===== src/rtl/fpu_wb_scheduler.sv =====
// rtl/fpu_wb_scheduler.sv - FP issue and writeback-port scheduler for the execute stage
//
// Purpose:
//   Accepts at most one FP op per cycle and reserves the single FP writeback
//   port ahead of time. A 16-entry slot array is used as a time wheel: slot k
//   describes the writeback happening k cycles from now. Issue stalls when the
//   slot the op would need is already taken, or when the non-pipelined divider
//   is still busy.
//
// Ports:
//   clk, rst           clock, synchronous active-high reset
//   issue_valid        execute stage presents an FP op
//   issue_op[3:0]      1010 fneg, 1011 fadd, 1100 fsub, 1101 fmul, 1110 fdiv
//   issue_tag          destination register tag
//   issue_ready        combinational accept for the current op
//   stall              issue_valid & ~issue_ready
//   flush              kill every in-flight op (wins over a same-cycle issue)
//   addsub_sel         registered add/sub unit control: 1 add, 0 sub
//   wb_valid           result on the FP writeback port this cycle
//   wb_tag             tag of that result
//   wb_src[1:0]        result mux select: 00 fneg, 01 add/sub, 10 mul, 11 div
//   busy               any op in flight or divider occupied
//   illegal            one-cycle pulse after an unsupported op was accepted
//
// Configuration:
//   FPU_DIV_EN         when defined, fdiv is supported and the divider
//                      occupancy counter is built; otherwise 1110 is illegal.

module fpu_wb_scheduler #(
  parameter int LAT_ADD = 7,
  parameter int LAT_MUL = 6,
  parameter int LAT_DIV = 6,
  parameter int TAG_W   = 5
) (
  input  logic             clk,
  input  logic             rst,
  input  logic             issue_valid,
  input  logic [3:0]       issue_op,
  input  logic [TAG_W-1:0] issue_tag,
  output logic             issue_ready,
  output logic             stall,
  input  logic             flush,
  output logic             addsub_sel,
  output logic             wb_valid,
  output logic [TAG_W-1:0] wb_tag,
  output logic [1:0]       wb_src,
  output logic             busy,
  output logic             illegal
);

  localparam int NSLOT = 16;

  localparam logic [3:0] OP_FNEG = 4'b1010;
  localparam logic [3:0] OP_FADD = 4'b1011;
  localparam logic [3:0] OP_FSUB = 4'b1100;
  localparam logic [3:0] OP_FMUL = 4'b1101;

  localparam logic [1:0] SRC_NEG = 2'b00;
  localparam logic [1:0] SRC_ADD = 2'b01;
  localparam logic [1:0] SRC_MUL = 2'b10;

  localparam logic [3:0] LAT_ADD_L = 4'(LAT_ADD);
  localparam logic [3:0] LAT_MUL_L = 4'(LAT_MUL);

`ifdef FPU_DIV_EN
  localparam logic [3:0] OP_FDIV   = 4'b1110;
  localparam logic [1:0] SRC_DIV   = 2'b11;
  localparam logic [3:0] LAT_DIV_L = 4'(LAT_DIV);
`endif

  // A latency outside 1..15 would index past the slot array.
  if (LAT_ADD < 1 || LAT_ADD > 15 || LAT_MUL < 1 || LAT_MUL > 15 ||
      LAT_DIV < 1 || LAT_DIV > 15) begin : g_lat_check
    $error("fpu_wb_scheduler: latencies must lie in 1..15");
  end

  // ---------------------------------------------------------------------------
  // Op decode
  // ---------------------------------------------------------------------------
  logic       op_legal;
  logic [3:0] op_lat;
  logic [1:0] op_src;
`ifdef FPU_DIV_EN
  logic       op_is_div;
`endif

  always_comb begin
    op_legal = 1'b1;
    op_lat   = 4'd1;
    op_src   = SRC_NEG;
`ifdef FPU_DIV_EN
    op_is_div = 1'b0;
`endif
    case (issue_op)
      OP_FNEG: begin
        op_lat = 4'd1;
        op_src = SRC_NEG;
      end
      OP_FADD, OP_FSUB: begin
        op_lat = LAT_ADD_L;
        op_src = SRC_ADD;
      end
      OP_FMUL: begin
        op_lat = LAT_MUL_L;
        op_src = SRC_MUL;
      end
`ifdef FPU_DIV_EN
      OP_FDIV: begin
        op_lat    = LAT_DIV_L;
        op_src    = SRC_DIV;
        op_is_div = 1'b1;
      end
`endif
      default: op_legal = 1'b0;
    endcase
  end

  // ---------------------------------------------------------------------------
  // Writeback slot wheel
  // ---------------------------------------------------------------------------
  logic [NSLOT-1:0] slot_v;
  logic [TAG_W-1:0] slot_tag [NSLOT];
  logic [1:0]       slot_src [NSLOT];

  logic       port_conflict;
  logic       div_block;
  logic       div_active;
  logic       accept;
  logic [3:0] slot_idx;

  // Slot L shifts into L-1 at this edge, which is exactly where the new op
  // would land, so an occupied s[L] means the port is already booked. Illegal
  // ops reserve nothing and therefore never conflict.
  assign port_conflict = op_legal & slot_v[op_lat];
  assign slot_idx      = op_lat - 4'd1;

`ifdef FPU_DIV_EN
  logic [3:0] div_cnt;

  // div_cnt == 1 is the cycle the previous quotient is on the writeback
  // port; the divider is free to start again at that edge, which gives one
  // fdiv every LAT_DIV cycles.
  assign div_block  = op_is_div & (div_cnt > 4'd1);
  assign div_active = (div_cnt != 4'd0);
`else
  assign div_block  = 1'b0;
  assign div_active = 1'b0;
`endif

  assign issue_ready = ~rst & ~flush & ~port_conflict & ~div_block;
  assign accept      = issue_valid & issue_ready;
  assign stall       = issue_valid & ~issue_ready;

  always_ff @(posedge clk) begin
    if (rst) begin
      slot_v <= '0;
      for (int k = 0; k < NSLOT; k++) begin
        slot_tag[k] <= '0;
        slot_src[k] <= '0;
      end
      addsub_sel <= 1'b1;
      illegal    <= 1'b0;
`ifdef FPU_DIV_EN
      div_cnt    <= '0;
`endif
    end else if (flush) begin
      // Flush drops everything in flight; accept is already low here so a
      // same-cycle issue is lost and addsub_sel keeps its value.
      slot_v <= '0;
      for (int k = 0; k < NSLOT; k++) begin
        slot_tag[k] <= '0;
        slot_src[k] <= '0;
      end
      illegal <= 1'b0;
`ifdef FPU_DIV_EN
      div_cnt <= '0;
`endif
    end else begin
      slot_v <= {1'b0, slot_v[NSLOT-1:1]};
      for (int k = 0; k < NSLOT - 1; k++) begin
        slot_tag[k] <= slot_tag[k+1];
        slot_src[k] <= slot_src[k+1];
      end
      slot_tag[NSLOT-1] <= '0;
      slot_src[NSLOT-1] <= '0;

      // Later non-blocking writes win, so the reservation lands after the shift.
      if (accept && op_legal) begin
        slot_v[slot_idx]   <= 1'b1;
        slot_tag[slot_idx] <= issue_tag;
        slot_src[slot_idx] <= op_src;
      end

      illegal <= accept & ~op_legal;

      if (accept && issue_op == OP_FADD) begin
        addsub_sel <= 1'b1;
      end else if (accept && issue_op == OP_FSUB) begin
        addsub_sel <= 1'b0;
      end

`ifdef FPU_DIV_EN
      if (accept && op_is_div) begin
        div_cnt <= LAT_DIV_L;
      end else if (div_cnt != 4'd0) begin
        div_cnt <= div_cnt - 4'd1;
      end
`endif
    end
  end

  assign wb_valid = slot_v[0];
  assign wb_tag   = slot_tag[0];
  assign wb_src   = slot_src[0];
  assign busy     = (|slot_v) | div_active;

endmodule


===== config.mk =====
export PLATFORM = asap7
export DESIGN_NAME = fpu_wb_scheduler
export DESIGN_NICKNAME = d
export VERILOG_FILES = /design/src/rtl/fpu_wb_scheduler.sv
export SDC_FILE = /design/constraint.sdc
export NUM_CORES = 1
export LEC_CHECK = 0
export ABC_AREA = 1
export BUFFER_PORTS_ARGS = -buffer_cell BUFx4_ASAP7_75t_R
export CAP_MARGIN = 10
export CELL_PAD_IN_SITES_DETAIL_PLACEMENT = 1
export CELL_PAD_IN_SITES_GLOBAL_PLACEMENT = 2
export CORE_MARGIN = 1
export CORE_UTILIZATION = 30
export CORNER = TC
export DETAILED_ROUTE_END_ITERATION = 16
export PLACE_DENSITY = 0.74
export SYNTH_ARGS = -nofsm -noshare
export SYNTH_HDL_FRONTEND = slang
export SYNTH_SLANG_ARGS = --single-unit

===== constraint.sdc =====
# times in ps, capacitances in fF
create_clock -name clk -period 290 [get_ports clk]
set_clock_uncertainty 20 [all_clocks]
set_input_delay 29 -clock clk [delete_from_list [all_inputs] [get_ports clk]]
set_output_delay 29 -clock clk [all_outputs]
set_load 3 [all_outputs]

### After elaboration in Yosys (flattened, before gate mapping)

Memory sizes are Yosys's and may differ from the RTL's.
Cells that the tools add are included.
W data, S select, Z words.

* register bits after elaboration: 18
* RAM bits: 112
* input port bits: 13
* word-level logic and storage cells: 188
* memories: 2

* add/sub/neg operators: 1
* magnitude comparators: 3
* equal/unequal tests: 4
* multiplexer cells: 86
* bitwise gates (word level): 77
* reductions and logical operators: 11

Memories
* slot_tag: depth 16, bits a word 5, read ports 16, clocked after memory_dff 0, write ports 17, line 122 `logic [TAG_W-1:0] slot_tag [NSLOT];`
* slot_src: depth 16, bits a word 2, read ports 16, clocked after memory_dff 0, write ports 17, line 123 `logic [1:0] slot_src [NSLOT];`

Operators by type and width (count)
* $mux W5: 32
* $mux W2: 32
* $or A1 B1 Y1: 64
* $mux W1: 17
* $eq A4 B4 Y1 const B: 4
* $or A15 B16 Y16: 1
* $reduce_or A16 Y1: 1
* $mux W15: 1
* $lt A4 B5 Y1 const B: 2
* $and A1 B1 Y1: 6
* $not A1 Y1: 6
* $pmux W3 S2: 1
* $bmux W1 S4: 1
* $demux W1 S4: 1
* $ge A4 B1 Y1 const B: 1
* $logic_and A1 B1 Y1: 4
* $pmux W2 S2: 1
* $reduce_or A2 Y1: 2
* $reduce_or A4 Y1: 1
* $sub A4 B1 Y4 const B: 1
* $reduce_or A3 Y1: 1
* $reduce_and A2 Y1: 1
* $reduce_bool A2 Y1: 1

### Longest topological paths before layout

* word-level depth: 14
* mapped depth: 10

### Least setup slack after synthesis

Ideal clock, no wire load.

* kind: reg2reg
* start: reg slot_v[6]
* end: mem slot_tag[0][2]
* arrival: 221.2 ps
* required time: 249.5 ps
* setup slack: 28.3 ps
* stages on the path, launching flop included: 9
* path buffers: 1
* clock period less this slack: 261.7 ps
* path through: DFFHQNx1 INVx1 NAND3x1 AND2x2 OAI21x1 NOR2x2 BUFx4f NAND3x1 NAND2x2

RTL lines
* start, declared: line 121 `logic [NSLOT-1:0] slot_v;`
* start signal, assigned: line 179 `slot_v <= {1'b0, slot_v[NSLOT-1:1]};`
* end, declared: line 122

### Final worst setup path

* start: reg slot_v[6]
* end: out stall

* word-level cells in the longest chain between the ends: 7

Ends and longest elaborated chain
* $bmux W1 S4: line 134 `assign port_conflict = op_legal & slot_v[op_lat];`
* $mux W1 (not written as such): line 134
* $and A1 B1 Y1: line 134
* $not A1 Y1: line 150 `assign issue_ready = ~rst & ~flush & ~port_conflict & ~div_block;`
* $and A1 B1 Y1: line 150
* $not A1 Y1: line 152 `assign stall = issue_valid & ~issue_ready;`
* $and A1 B1 Y1: line 152
* end, declared: line 41 `output logic stall,`

Every way passes these cells. The select of a mux whose other input is x is not followed.

==> results_dict.tcl <==
set metrics [dict create \
    place.gp.congestion 0.509 \
    grt_overflow 0 \
    htreeDepth 3 \
    finalCritPeriodShare_pct 98.0 \
    n_antenna_cell 0 \
    cp_cell_sequence "INVx2 -> NAND3x1 -> OAI21x1 -> AOI21x1 -> NOR2x1 -> BUFx6f" \
    power.switching_mw 0.107 \
    layout_common_cells "DFFHQNx1 (58), NOR2x1 (44), BUFx2 (27)" \
    drt_wl_total_um 467 \
    cp-end-kind "output pin" \
    vdd.ir_drop.worst_mv 4.61 \
    hold_violations 0 \
    drt-m2-wl_um 201 \
    whs_path_depth 4 \
    cts_buffers 9 \
    layout-drive-gt1-share_pct 38.5 \
    cp_max_fo 3 \
    final_common_cell "DFFHQNx1" \
    place_inst 306 \
    power_mw 0.489 \
    swShare_pct 22.0 \
    critPathKind "reg -> out" \
    port_buffers 25 \
    die_area_um2 150 \
    syn_avg_cell_area_um2 0.155 \
    period_needed_ps 284 \
    core-area_um2 102 \
    clockBufferDepth 2 \
    synthToLayoutAreaGrowth_pct 28.8 \
    cts_tree "built" \
    num-nets-final 278 \
    synthCells 204 \
    cap_violations 0 \
    initial_core_util_pct 30.9 \
    routed-via-count 1718 \
    drv_slew 0 \
    cp-start-kind "register" \
    rsz0062_at_grt "yes" \
    ant_nets 0 \
    ys_warn_count 1 \
    fin_cells 344 \
    post-route-util_pct 39.8 \
    rows 37 \
    synth.distinct_cells 20 \
    worstPathArrival_ps 235 \
    drtPass1Iterations 3 \
    timing.fmax_mhz 3520 \
    avgViaCountPerCell 4.99 \
    crit_required_ps 241 \
    post-route-drc-count 0 \
    worst_pin_slew_ps 75.0 \
    relSlewSlack_pct 76.6 \
    io_pins 26 \
    p_leak_nw 36.3 \
    chipWidth_um 12.3 \
    reg2reg_depth 10 \
    die_y_um 12.3 \
    status "complete, no violations" \
    synth-seq-area-share_pct 53.6 \
    synth_fp_nets 217 \
    grt_pass1_wl_um 823 \
    grt_max_degree 32 \
    synth_area_um2 31.5 \
    critical_path.max_stage_delay_ps 63 \
    final-setup-viol-count 0 \
    seqPwrFrac_pct 48.4 \
    combPwrFrac_pct 7.0 \
    wl_m4_um 25 \
    clkTransAtPathRegs_ps 32 \
    p_int_mw 0.381 \
    insertion_delay_ps 62 \
    hold_path_class "in -> reg" \
    grt_use_total_pct 4.50 \
    hpwlAfterDp_um 342 \
    clockRootBuffer "BUFx2" \
    crit_path_top_delay_cell "DFFHQNx1" \
    drtIter0Drc 29 \
    wl_m3_um 215 \
    power.density_nw_per_um2 12000 \
    clockPowerShare_pct 44.5 \
    ys_ff_latch 58 \
    wire_per_inst_um 1.36 \
    numClockSinks 58 \
    grt_pass1_vias 1772 \
]
==> power groups by stage <==
stage               logic [mW]  clock network [mW]  registers, mW
finish                  0.0344               0.218          0.237
global route            0.0362               0.230          0.237
CTS                     0.0342               0.221          0.237
detailed placement      0.0304                   0          0.247
global placement        0.0303                   0          0.247
floorplan               0.0184                   0          0.247
==> routing by layer <==
layer / vias up / track usage, % / share of wire, %
M1: 746 / - / -
M2: 899 / 9.63 / 43
M3: 45 / 7.90 / 46
M4: 28 / 2.67 / 5.4
M5: 0 / 2.13 / 5.1
M6: 0 / 0 / 0
M7: - / 0 / 0
==> kinds of logic after synthesis <==
family | share of synthesized area [%]
simple gates | 32.0
flops | 53.6
buf+inv | 5.18
compound gates | 9.02
other cells | 0.139
==> synth_stat cells <==
master / n / area [µm²]
AOI211x1: 3 / 0.525
BUFx2: 4 / 0.292
BUFx6f: 1 / 0.146
NAND2x2: 12 / 1.75
BUFx4f: 1 / 0.117
NAND2x1: 7 / 0.612
DFFHQNx1: 58 / 16.9
NOR2x1: 44 / 3.85
NOR2x2: 3 / 0.437
OA21x2: 1 / 0.102
TIELOx1: 1 / 0.0437
AND2x4: 6 / 0.875
OR3x1: 1 / 0.0875
AOI21x1: 4 / 0.467
INVx1: 22 / 0.962
OAI21x1: 15 / 1.75
OR5x1: 1 / 0.117
AND2x2: 7 / 0.612
INVx2: 2 / 0.117
NAND3x1: 11 / 1.76
==> sequential cells by signal, indices dropped and copies added, names as in the netlist <==
signal,flops
slot_src,14
illegal,1
slot_v,7
slot_tag,35
addsub_sel,1
==> path summary, 6_finish.rpt <==
| kind | startpoint | to | slack (ps) |
|---|---|---|---|
| max | slot_v[6] | stall | 6 |
| min | flush | slot_v[3] | 8 |
| max reg2reg | slot_v[6] | slot_tag[5][3] | 12 |
| min reg2reg | slot_tag[3][0] | slot_tag[2][0] | 24 |
==> area by class of cell <==
cell class,count,area (µm²)
tie cells,1,0.0437
well taps,74,2.16
inverters,24,1.09
flip-flops and latches,58,16.9
multi-input cells,115,12.9
clock buffers,15,2.04
repair buffers,56,5.34
clock inverters,1,0.0729
fillers,592,61.4
==> through the flow <==
stage	area (µm²)	TNS (ps)	setup WS, ps	hold slack (ps)
finish	40.6	0	5.85	8.10
global route	40.6	-16.6	-10.1	2.95
CTS	40.4	0	1.85	6.29
detailed placement	36.7	0	17.7	28.2
global placement	36.7	0	20.9	28.2
floorplan	31.5	0	28.3	13.2
==> critical path, delay by kind of cell, from the launching register on <==
| family | cells | cell delay, ps |
|---|---|---|
| AO/OA/AOI/OAI | 2 | 37 |
| buffers and inverters | 2 | 34 |
| flip-flops | 1 | 63 |
| AND/OR/NAND/NOR | 2 | 37 |
==> repair_timing <==
action                                  CTS  global route
resized for setup                         2             3
hold buffers                             17             0
cloned                                    0             0
endpoints found under the setup margin    3             3
endpoints found under the hold margin    23             0
pin swaps                                 1             2
setup buffers                             4             2
Power figures use the tool's default switching activity.
